### config.mk
export PLATFORM = ihp-sg13g2
export DESIGN_NAME = eqa_mc
export DESIGN_NICKNAME = d
export VERILOG_FILES = /design/src/rtl/eqa_mc.sv
export SDC_FILE = /design/constraint.sdc
export NUM_CORES = 2
export LEC_CHECK = 0
export ABC_AREA = 1
export BUFFER_PORTS_ARGS = -buffer_cell sg13g2_buf_2
export CORE_MARGIN = 20
export CORE_UTILIZATION = 30
export CTS_CLUSTER_SIZE = 8
export DETAILED_ROUTE_END_ITERATION = 16
export PLACE_DENSITY = 0.47
export REMOVE_ABC_BUFFERS = 1
export SLEW_MARGIN = 20
export SYNTH_ARGS = -nofsm -noshare
export SYNTH_HDL_FRONTEND = slang
export SYNTH_SLANG_ARGS = --single-unit
### constraint.sdc
create_clock -name clk -period 13.3 [get_ports clk]
set_input_delay 2.66 -clock clk [delete_from_list [all_inputs] [get_ports clk]]
set_output_delay 2.66 -clock clk [all_outputs]
set_load 0.03 [all_outputs]
### src/rtl/eqa_mc.sv
// Multi-channel cascaded first-order equalizer. One shared multiply-add datapath
// walks every band of every channel per frame; coefficients are double-buffered.
module eqa_mc #(
  parameter int NUM_CH                 = 2,
  parameter int NUM_BANDS              = 5,
  parameter int SINGLE_ADC_WIDTH       = 16,
  parameter int SINGLE_DAC_WIDTH       = 19,
  parameter int COEFFICIENT_DATA_WIDTH = 18,
  localparam int BAND_W = (NUM_BANDS > 1) ? $clog2(NUM_BANDS) : 1
) (
  input  logic                                 clk,
  input  logic                                 reset_n,
  input  logic                                 ce,
  input  logic [NUM_CH*SINGLE_ADC_WIDTH-1:0]   Eqa_in,
  input  logic                                 eqa_start,
  input  logic                                 coeff_wr,
  input  logic [BAND_W-1:0]                    coeff_band,
  input  logic [COEFFICIENT_DATA_WIDTH-1:0]    coeff_a,
  input  logic [COEFFICIENT_DATA_WIDTH-1:0]    coeff_b,
  input  logic                                 coeff_commit,
  input  logic [NUM_BANDS-1:0]                 band_bypass,
  input  logic                                 hist_clr,
  output logic [NUM_CH*SINGLE_DAC_WIDTH-1:0]   Eqa_Out,
  output logic                                 eqa_busy,
  output logic                                 eqa_Done
);

  localparam int AW   = SINGLE_ADC_WIDTH;
  localparam int DW   = SINGLE_DAC_WIDTH;
  localparam int CW   = COEFFICIENT_DATA_WIDTH;
  localparam int PW   = CW + DW;
  localparam int SW   = PW + 1;
  localparam int FRAC = 16;
  localparam int CH_W = (NUM_CH > 1) ? $clog2(NUM_CH) : 1;

  localparam logic [CW-1:0]     COEF_ONE  = {{(CW-1){1'b0}}, 1'b1} << FRAC;
  localparam logic [CW-1:0]     COEF_ZERO = {CW{1'b0}};
  localparam logic [BAND_W-1:0] LAST_BAND = BAND_W'(NUM_BANDS - 1);
  localparam logic [CH_W-1:0]   LAST_CH   = CH_W'(NUM_CH - 1);

  localparam logic [1:0] S_IDLE = 2'd0;
  localparam logic [1:0] S_LOAD = 2'd1;
  localparam logic [1:0] S_RUN  = 2'd2;
  localparam logic [1:0] S_DONE = 2'd3;

  logic [1:0]              state_q, state_d;
  logic [BAND_W-1:0]       band_q, band_d;
  logic [CH_W-1:0]         ch_q, ch_d;
  logic                    busy_q, done_q;
  logic                    commit_pend_q, hist_pend_q;
  logic [AW-1:0]           smp_q [NUM_CH];
  logic [NUM_BANDS-1:0]    byp_q;
  logic signed [DW-1:0]    x_q;
  logic signed [DW-1:0]    res_q [NUM_CH];
  logic [NUM_CH*DW-1:0]    out_q, out_d;
  logic signed [DW-1:0]    yprev_q [NUM_CH][NUM_BANDS];
  logic signed [CW-1:0]    a_stg_q [NUM_BANDS];
  logic signed [CW-1:0]    b_stg_q [NUM_BANDS];
  logic signed [CW-1:0]    a_act_q [NUM_BANDS];
  logic signed [CW-1:0]    b_act_q [NUM_BANDS];

  logic                    idle_s, run_s, last_band_s;
  logic                    apply_commit_s, apply_hist_s, stg_wr_s;
  logic signed [DW-1:0]    x_cur_s, yp_cur_s, y_filt_s, y_out_s;
  logic signed [CW-1:0]    a_cur_s, b_cur_s;
  logic signed [PW-1:0]    prod_a_s, prod_b_s;
  logic signed [SW-1:0]    sum_s, shr_s;

  function automatic logic signed [DW-1:0] sat_dac(input logic signed [SW-1:0] v);
    logic [SW-DW:0] top;
    top = v[SW-1:DW-1];
    if ((&top) || (~|top)) begin
      return v[DW-1:0];
    end else if (v[SW-1]) begin
      return {1'b1, {(DW-1){1'b0}}};
    end else begin
      return {1'b0, {(DW-1){1'b1}}};
    end
  endfunction

  always_comb begin
    idle_s         = (state_q == S_IDLE);
    run_s          = (state_q == S_RUN);
    last_band_s    = (band_q == LAST_BAND);
    apply_commit_s = idle_s && (commit_pend_q || coeff_commit);
    apply_hist_s   = idle_s && (hist_pend_q || hist_clr);
    stg_wr_s       = coeff_wr && (int'(coeff_band) < NUM_BANDS);
  end

  // Shared multiply-add: one band of one channel per RUN cycle.
  always_comb begin
    a_cur_s  = a_act_q[band_q];
    b_cur_s  = b_act_q[band_q];
    yp_cur_s = yprev_q[ch_q][band_q];
    if (band_q == {BAND_W{1'b0}}) begin
      x_cur_s = {{(DW-AW){smp_q[ch_q][AW-1]}}, smp_q[ch_q]};
    end else begin
      x_cur_s = x_q;
    end
    prod_b_s = $signed({{DW{b_cur_s[CW-1]}}, b_cur_s}) * $signed({{CW{x_cur_s[DW-1]}}, x_cur_s});
    prod_a_s = $signed({{DW{a_cur_s[CW-1]}}, a_cur_s}) * $signed({{CW{yp_cur_s[DW-1]}}, yp_cur_s});
    sum_s    = $signed({prod_a_s[PW-1], prod_a_s}) + $signed({prod_b_s[PW-1], prod_b_s});
    shr_s    = sum_s >>> FRAC;
    y_filt_s = sat_dac(shr_s);
    if (byp_q[band_q]) begin
      y_out_s = x_cur_s;
    end else begin
      y_out_s = y_filt_s;
    end
  end

  always_comb begin
    state_d = state_q;
    band_d  = band_q;
    ch_d    = ch_q;
    case (state_q)
      S_IDLE: begin
        if (eqa_start) begin
          state_d = S_LOAD;
        end else begin
          state_d = S_IDLE;
        end
      end
      S_LOAD: begin
        state_d = S_RUN;
        band_d  = {BAND_W{1'b0}};
        ch_d    = {CH_W{1'b0}};
      end
      S_RUN: begin
        if (last_band_s) begin
          band_d = {BAND_W{1'b0}};
          if (ch_q == LAST_CH) begin
            state_d = S_DONE;
          end else begin
            ch_d = ch_q + CH_W'(1);
          end
        end else begin
          band_d = band_q + BAND_W'(1);
        end
      end
      S_DONE: begin
        state_d = S_IDLE;
      end
      default: begin
        state_d = S_IDLE;
      end
    endcase
  end

  always_comb begin
    out_d = {(NUM_CH*DW){1'b0}};
    for (int c = 0; c < NUM_CH; c++) begin
      out_d[(NUM_CH-1-c)*DW +: DW] = res_q[c];
    end
  end

  always_ff @(posedge clk or negedge reset_n) begin
    if (!reset_n) begin
      state_q       <= S_IDLE;
      band_q        <= {BAND_W{1'b0}};
      ch_q          <= {CH_W{1'b0}};
      busy_q        <= 1'b0;
      commit_pend_q <= 1'b0;
      hist_pend_q   <= 1'b0;
    end else if (ce) begin
      state_q <= state_d;
      band_q  <= band_d;
      ch_q    <= ch_d;
      busy_q  <= (state_d != S_IDLE);
      // Requests arriving while busy wait here until the FSM is back in IDLE.
      if (idle_s) begin
        commit_pend_q <= 1'b0;
        hist_pend_q   <= 1'b0;
      end else begin
        commit_pend_q <= commit_pend_q | coeff_commit;
        hist_pend_q   <= hist_pend_q | hist_clr;
      end
    end
  end

  always_ff @(posedge clk or negedge reset_n) begin
    if (!reset_n) begin
      done_q <= 1'b0;
      out_q  <= {(NUM_CH*DW){1'b0}};
    end else begin
      done_q <= ce && (state_q == S_DONE);
      if (ce && (state_q == S_DONE)) begin
        out_q <= out_d;
      end
    end
  end

  always_ff @(posedge clk or negedge reset_n) begin
    if (!reset_n) begin
      byp_q <= {NUM_BANDS{1'b0}};
      x_q   <= {DW{1'b0}};
      for (int c = 0; c < NUM_CH; c++) begin
        smp_q[c] <= {AW{1'b0}};
        res_q[c] <= {DW{1'b0}};
      end
    end else if (ce) begin
      if (state_q == S_LOAD) begin
        byp_q <= band_bypass;
        for (int c = 0; c < NUM_CH; c++) begin
          smp_q[c] <= Eqa_in[(NUM_CH-1-c)*AW +: AW];
        end
      end
      if (run_s) begin
        x_q <= y_out_s;
        if (last_band_s) begin
          res_q[ch_q] <= y_out_s;
        end
      end
    end
  end

  // Bypassed bands leave their history untouched.
  always_ff @(posedge clk or negedge reset_n) begin
    if (!reset_n) begin
      for (int c = 0; c < NUM_CH; c++) begin
        for (int b = 0; b < NUM_BANDS; b++) begin
          yprev_q[c][b] <= {DW{1'b0}};
        end
      end
    end else if (ce) begin
      if (apply_hist_s) begin
        for (int c = 0; c < NUM_CH; c++) begin
          for (int b = 0; b < NUM_BANDS; b++) begin
            yprev_q[c][b] <= {DW{1'b0}};
          end
        end
      end else if (run_s && !byp_q[band_q]) begin
        yprev_q[ch_q][band_q] <= y_out_s;
      end
    end
  end

  always_ff @(posedge clk or negedge reset_n) begin
    if (!reset_n) begin
      for (int b = 0; b < NUM_BANDS; b++) begin
        a_stg_q[b] <= COEF_ZERO;
        b_stg_q[b] <= COEF_ONE;
        a_act_q[b] <= COEF_ZERO;
        b_act_q[b] <= COEF_ONE;
      end
    end else if (ce) begin
      if (apply_commit_s) begin
        for (int b = 0; b < NUM_BANDS; b++) begin
          a_act_q[b] <= a_stg_q[b];
          b_act_q[b] <= b_stg_q[b];
        end
      end
      if (stg_wr_s) begin
        a_stg_q[coeff_band] <= coeff_a;
        b_stg_q[coeff_band] <= coeff_b;
      end
    end
  end

  assign Eqa_Out  = out_q;
  assign eqa_busy = busy_q;
  assign eqa_Done = done_q;

endmodule

* Word-level counts from Yosys, hierarchy flattened
Cells that the tools add are included.
** Storage, ports and cells
- Input bits :: 83
- Output and inout port bits :: 40
- Word-level logic and storage cells :: 141
- Bits in registers :: 692
** Operators by class
- Reduce and logical (&&, ||, !) cells :: 28
- Equal/unequal tests :: 5
- Multiply operators :: 2
- Muxes and demuxes :: 46
- Bitwise logic cells :: 5
- Magnitude comparators :: 8
- Add/sub/neg operators :: 3
** Operator list (number)
- 2-to-1 mux 190 bit :: 2
- 2-to-1 mux 95 bit :: 4
- bitwise mux 190 bit :: 1
- bitwise mux 90 bit :: 2
- 2-to-1 mux 19 bit :: 8
- binary-select mux 18 bit (select 3 bit) :: 2
- demux 95 bit (select 1 bit) :: 1
- 2-to-1 mux 18 bit :: 5
- multiplier 18 x 19 -> 37 bit :: 2
- binary-select mux 19 bit (select 3 bit) :: 1
- demux 19 bit (select 3 bit) :: 1
- demux 18 bit (select 3 bit) :: 1
- 2-to-1 mux 16 bit :: 3
- adder 37 x 37 -> 38 bit :: 1
- bitwise mux 38 bit :: 1
- demux 19 bit (select 1 bit) :: 1
- AND reduction 2 bit :: 6
- greater-or-equal comparator 4 bit (second input constant) :: 2
- logical AND 1 bit :: 8
- less-than comparator 4 x 1 -> 1 bit (second input constant) :: 2
- inverter 3 -> 4 bit :: 2
- case mux 2 bit (4 select lines) :: 1
- 2-to-1 mux 1 bit :: 6
- case mux 3 bit (2 select lines) :: 1
- other kinds (24) :: 33

* Longest topological paths before layout
- Depth in word-level cells :: 17
- Depth in mapped cells :: 80
- Depth with buffers taken out :: 69

* Worst setup path before layout
OpenSTA, ideal clock, no wires.
- Path type :: reg2reg
- Start point :: register band_q[0]
- End point :: register yprev_q[100] (netlist bit)
- Slack :: 8092 ps
- Clock period less this slack :: 5208 ps
- Required time :: 13183 ps
- Arrival time :: 5092 ps
- Buffers on the path :: 14
- Cell stages (with the launch flop) :: 58
- Cells stage by stage :: dfrbpq_1 > buf_16 > nor2_2 > nand2_2 > buf_8 > nor2_2 > buf_8 > buf_16 > nand2_2 > o21ai_1 > buf_8 > a21oi_2 > buf_8 > buf_8 > nor2_2 > inv_2 > o21ai_1 > xnor2_1 > [... 22 more ...] > nand2_2 > nand3_1 > nand2_1 > nand2_2 > nand2_2 > nand2_2 > nand2_1 > nand3_1 > buf_8 > nand2_2 > nand2_2 > buf_8 > buf_16 > nand3_1 > buf_4 > buf_16 > nand3_1 > nand2_2
** On the way
- Cells in the longest elaborated chain, start to end :: 14
- Elaborated cells between the ends (all ways) :: 38
- Classes of those cells :: add/sub (1); mul (2); order compare (2); mux (22); bitwise (1); reduce/logical (10)
** RTL lines
- start, declared :: RTL line 47 : logic [BAND_W-1:0] band_q, band_d;
- start signal, assigned :: RTL line 160 : band_q <= {BAND_W{1'b0}};
- start signal, assigned :: RTL line 167 : band_q <= band_d;
- inverter 3 -> 4 bit (not written as such)
- binary-select mux 18 bit (select 3 bit), or another cell as far along :: RTL line 92 : a_cur_s = a_act_q[band_q];
- 2-to-1 mux 18 bit (not written as such), or another cell as far along (2 in a row) :: RTL line 92
- multiplier 18 x 19 -> 37 bit, on equally long branches :: RTL line 101, 100
- adder 37 x 37 -> 38 bit :: RTL line 102 : sum_s = $signed({prod_a_s[PW-1], prod_a_s}) + $signed({prod_b_s[PW-1], prod_b_s});
- OR reduction 4 bit :: RTL line 72 : if ((&top) || (~|top)) begin
- zero test 1 bit :: RTL line 72
- logical OR 1 bit :: RTL line 72
- 2-to-1 mux 19 bit :: RTL line 72
- 2-to-1 mux 19 bit :: RTL line 105 : if (byp_q[band_q]) begin
- bitwise mux 190 bit :: RTL line 233 : yprev_q[ch_q][band_q] <= y_out_s;
- 2-to-1 mux 190 bit :: RTL line 232 : end else if (run_s && !byp_q[band_q]) begin
- 2-to-1 mux 190 bit :: RTL line 226 : if (apply_hist_s) begin
- end signal, assigned by index :: RTL line 222 : yprev_q[c][b] <= {DW{1'b0}};
- end signal, assigned by index :: RTL line 229 : yprev_q[c][b] <= {DW{1'b0}};
- end signal, assigned by index :: RTL line 233
- end, declared :: RTL line 56 : logic signed [DW-1:0] yprev_q [NUM_CH][NUM_BANDS];
Parallel ways exist; a longest one is shown, timed or not. The select of a mux whose other input is x is not followed.
A chain may end at the register's enable or synchronous reset.

* Worst setup path after layout
- Start point :: register band_q[0]
- End point :: register yprev_q[117] (netlist bit)
Same word-level chain as after synthesis.

==> metrics.md <==
| Metric | Value |
|---|---|
| Residual DRC | 0 |
| Worst Hold Class | flip-flop to flip-flop |
| Diode count | 0 |
| Metal3 WL | 139 mm |
| Initial Util | between 30% and 40% |
| DR iter-0 viols | roughly 2500 |
| Clk Latency, worst-skew pair | ~0.38 ns |
| Global-route wire length before repair | about 430 mm |
| Clock Tree Buf Depth | 3 |
| Crit path largest cell delay | ~0.38 ns |
| TritonCTS clock tree | built |
| Yosys warns | 1 |
| CP startpoint kind | flip-flop |
| Max-fanout violation count | 1 |
| Period utilisation layout | between 60 and 70% |
| Mapped Cells | 9099 |
| Post-Syn Area | approximately 0.12 mm² |
| Detailed Route WL | roughly 300 mm |
| Fin nets | slightly above 9000 |
| Clock sinks | between 600 and 700 |
| TAP cells | 0 |
| Root buf cell | buf_16 |
| Core Region | ~0.39 mm² |
| Die area | 0.446 mm² |
| Antenna Nets Post-Route | 0 |
| Fin crit period | 8.53 ns |
| Initial antenna violation count | 5 |
| Final setup vio count | 0 |
| Vias | 56800 |
| CP most frequent cell | nand2_2 |
| Worst clock skew | between 0.03 and 0.04 ns |
| Clock Pin Slew Worst Setup and Hold Paths | about 0.03 ns |
| Setup TNS | 0 ns |
| Synth cell types | 39 |
| Remaining global-route overflow | 0 |
| I/O Buffers | roughly 120 |
| Ys flop type | dfrbpq_1 |
| DR WL/cell | approximately 32 µm |
| # resized after CTS | 0 |
| Most common cell after layout, fill and taps aside | nand2_1 |
| CTS Buf Count | 104 |
| Yosys reg bits | 692 |
| Status | finished with violations |
| Drt pass-1 iters | 5 |
| Number of post-CTS setup repair buffers | 0 |
| Via/cell ratio | 6.13 |
| Sequential-to-total area share from yosys stat | 28.6% |
| Syn avg cell area | between 10 and 15 µm² |
| WL Metal4 | 7.81 mm |
| Worst setup EP type | flip-flop |
| RSZ-0062 raised after global routing | no |
| Commonest non-fill, non-tap cells in the layout | nand2_1 (1973), nor2_1 (710), xnor2_1 (710) |
| Hold Fails Final Rpt | 0 |
| CP max FO | 8 |
| WL Metal2 | roughly 150 mm |
| Die height | around 670 µm |
| Share of cells above drive strength 1 | 8.06% |
| Fmax | 117 MHz |
| Largest net degree at the start of global routing | 17 |
| Num rows | 165 |
| Total track usage | a little over 8% |
| H-tree lvl count | 4 |
| DP HPWL | 250 mm |
| Worst Tran Pin Value | ~1.6 ns |
| Area Growth Syn to Fin | -0.325% |
| Crit path max-delay cell type | nand2_2 |
| Pins Over Slew Limit | 0 |
| MaxCap Viol Count | 0 |
| # hold bufs at CTS | 0 |
| Rel. slew slack | 36.4% |
| Setup CP Type | flip-flop to flip-flop |
| Failing checks | max-fanout violations |
| Vias in the first global route | between 50000 and 60000 |
| Critical path data required time | around 14 ns |
| RePlAce Congestion | between 0.4 and 0.5 |
| I/O pins | 123 |
| Die Wd | around 670 µm |
| WP data arrival | about 8.8 ns |
## cell usage after synthesis (all sizes together) (15+ instances only)
master / count / share of area (%)
xor2: 650 / 8.0
xnor2: 710 / 8.7
nand3b: 15 / 0.16
nor2b: 309 / 2.4
a22oi: 104 / 0.95
a21oi: 591 / 4.8
nor4: 15 / 0.15
a21o: 163 / 1.8
buf: 616 / 9.0
inv: 688 / 3.4
o21ai: 442 / 3.4
and2: 138 / 1.1
nor3: 26 / 0.20
nand2: 2303 / 15
nand2b: 191 / 1.5
nor2: 751 / 4.7
nand3: 587 / 4.5
mux2: 82 / 1.3
dfrbpq: 692 / 29
## logic make-up after synthesis
logic type | Yosys count | synth area share, %
and+or+nand+nor | 4356 | 30.0
buffers and inverters | 1304 | 12.4
AOI/OAI and AO/OA | 1305 | 11.0
xor gates and xnor gates | 1360 | 16.7
muxes | 82 | 1.26
DFF | 692 | 28.6
## layout make-up
type / count / area, µm²
inverters: 688 / 4040
clock buffers: 114 / 5150
multi-input cells: 7103 / 69700
fillers: 26800 / 274000
clock inverters: 1 / 5.44
repair buffers: 679 / 5150
flip-flops and latches: 692 / 33900
## metrics by stage
stage          hold WS, ns  std cells  instance area [µm²]  worst slack [ns]  utilization, %
5_1_grt              0.250       9277               118000              3.68            30.1
4_1_cts              0.249       9277               118000              4.64            30.1
6_report             0.282       9277               118000              4.77            30.1
3_5_place_dp         0.280       9162               113000              4.67            28.8
3_3_place_gp         0.276       9162               113000              4.74            28.8
2_1_floorplan        0.266       8483               108000              1.50               -
## critical path, delay by kind of cell, from the launching register on
kind | cells | cell delay [ns]
xor gates and xnor gates | 8 | 1.41
buffers and inverters | 12 | 2.79
DFF | 1 | 0.21
AOI/OAI and AO/OA | 4 | 0.68
and+or+nand+nor | 35 | 3.30
## sequential cells by signal, indices dropped and copies added (netlist names), 5 cells and up
signal / flops
byp_q: 5
b_stg_q: 90
x_q: 19
yprev_q: 190
b_act_q: 90
out_d: 38
a_act_q: 90
Eqa_Out: 38
a_stg_q: 90
smp_q: 32
## per-layer routing
layer / GRT usage [%] / up-vias / share of wire (%)
Metal5: 0.0655 / - / 0.26
Metal4: 0.177 / 20 / 2.6
Metal3: 14.5 / 944 / 47
Metal2: 18.9 / 26400 / 50
Metal1: - / 29400 / -
## worst paths after layout
kind / startpoint / to / slack (ns) / depth (start not counted)
min reg2reg: b_act_q[35] / b_act_q[35] / 0.28 / 2
min: b_act_q[35] / b_act_q[35] / 0.28 / 2
max in group asynchronous: reset_n / Eqa_Out[11] / 8.42 / 10
max reg2reg: band_q[0] / yprev_q[117] / 4.77 / 59
max: band_q[0] / yprev_q[117] / 4.77 / 59
min in group asynchronous: reset_n / a_stg_q[42] / 2.49 / 1
Power is left out: the tool's default activity adds up to more than one toggle a clock period on the data nets, which glitch-free logic cannot reach.
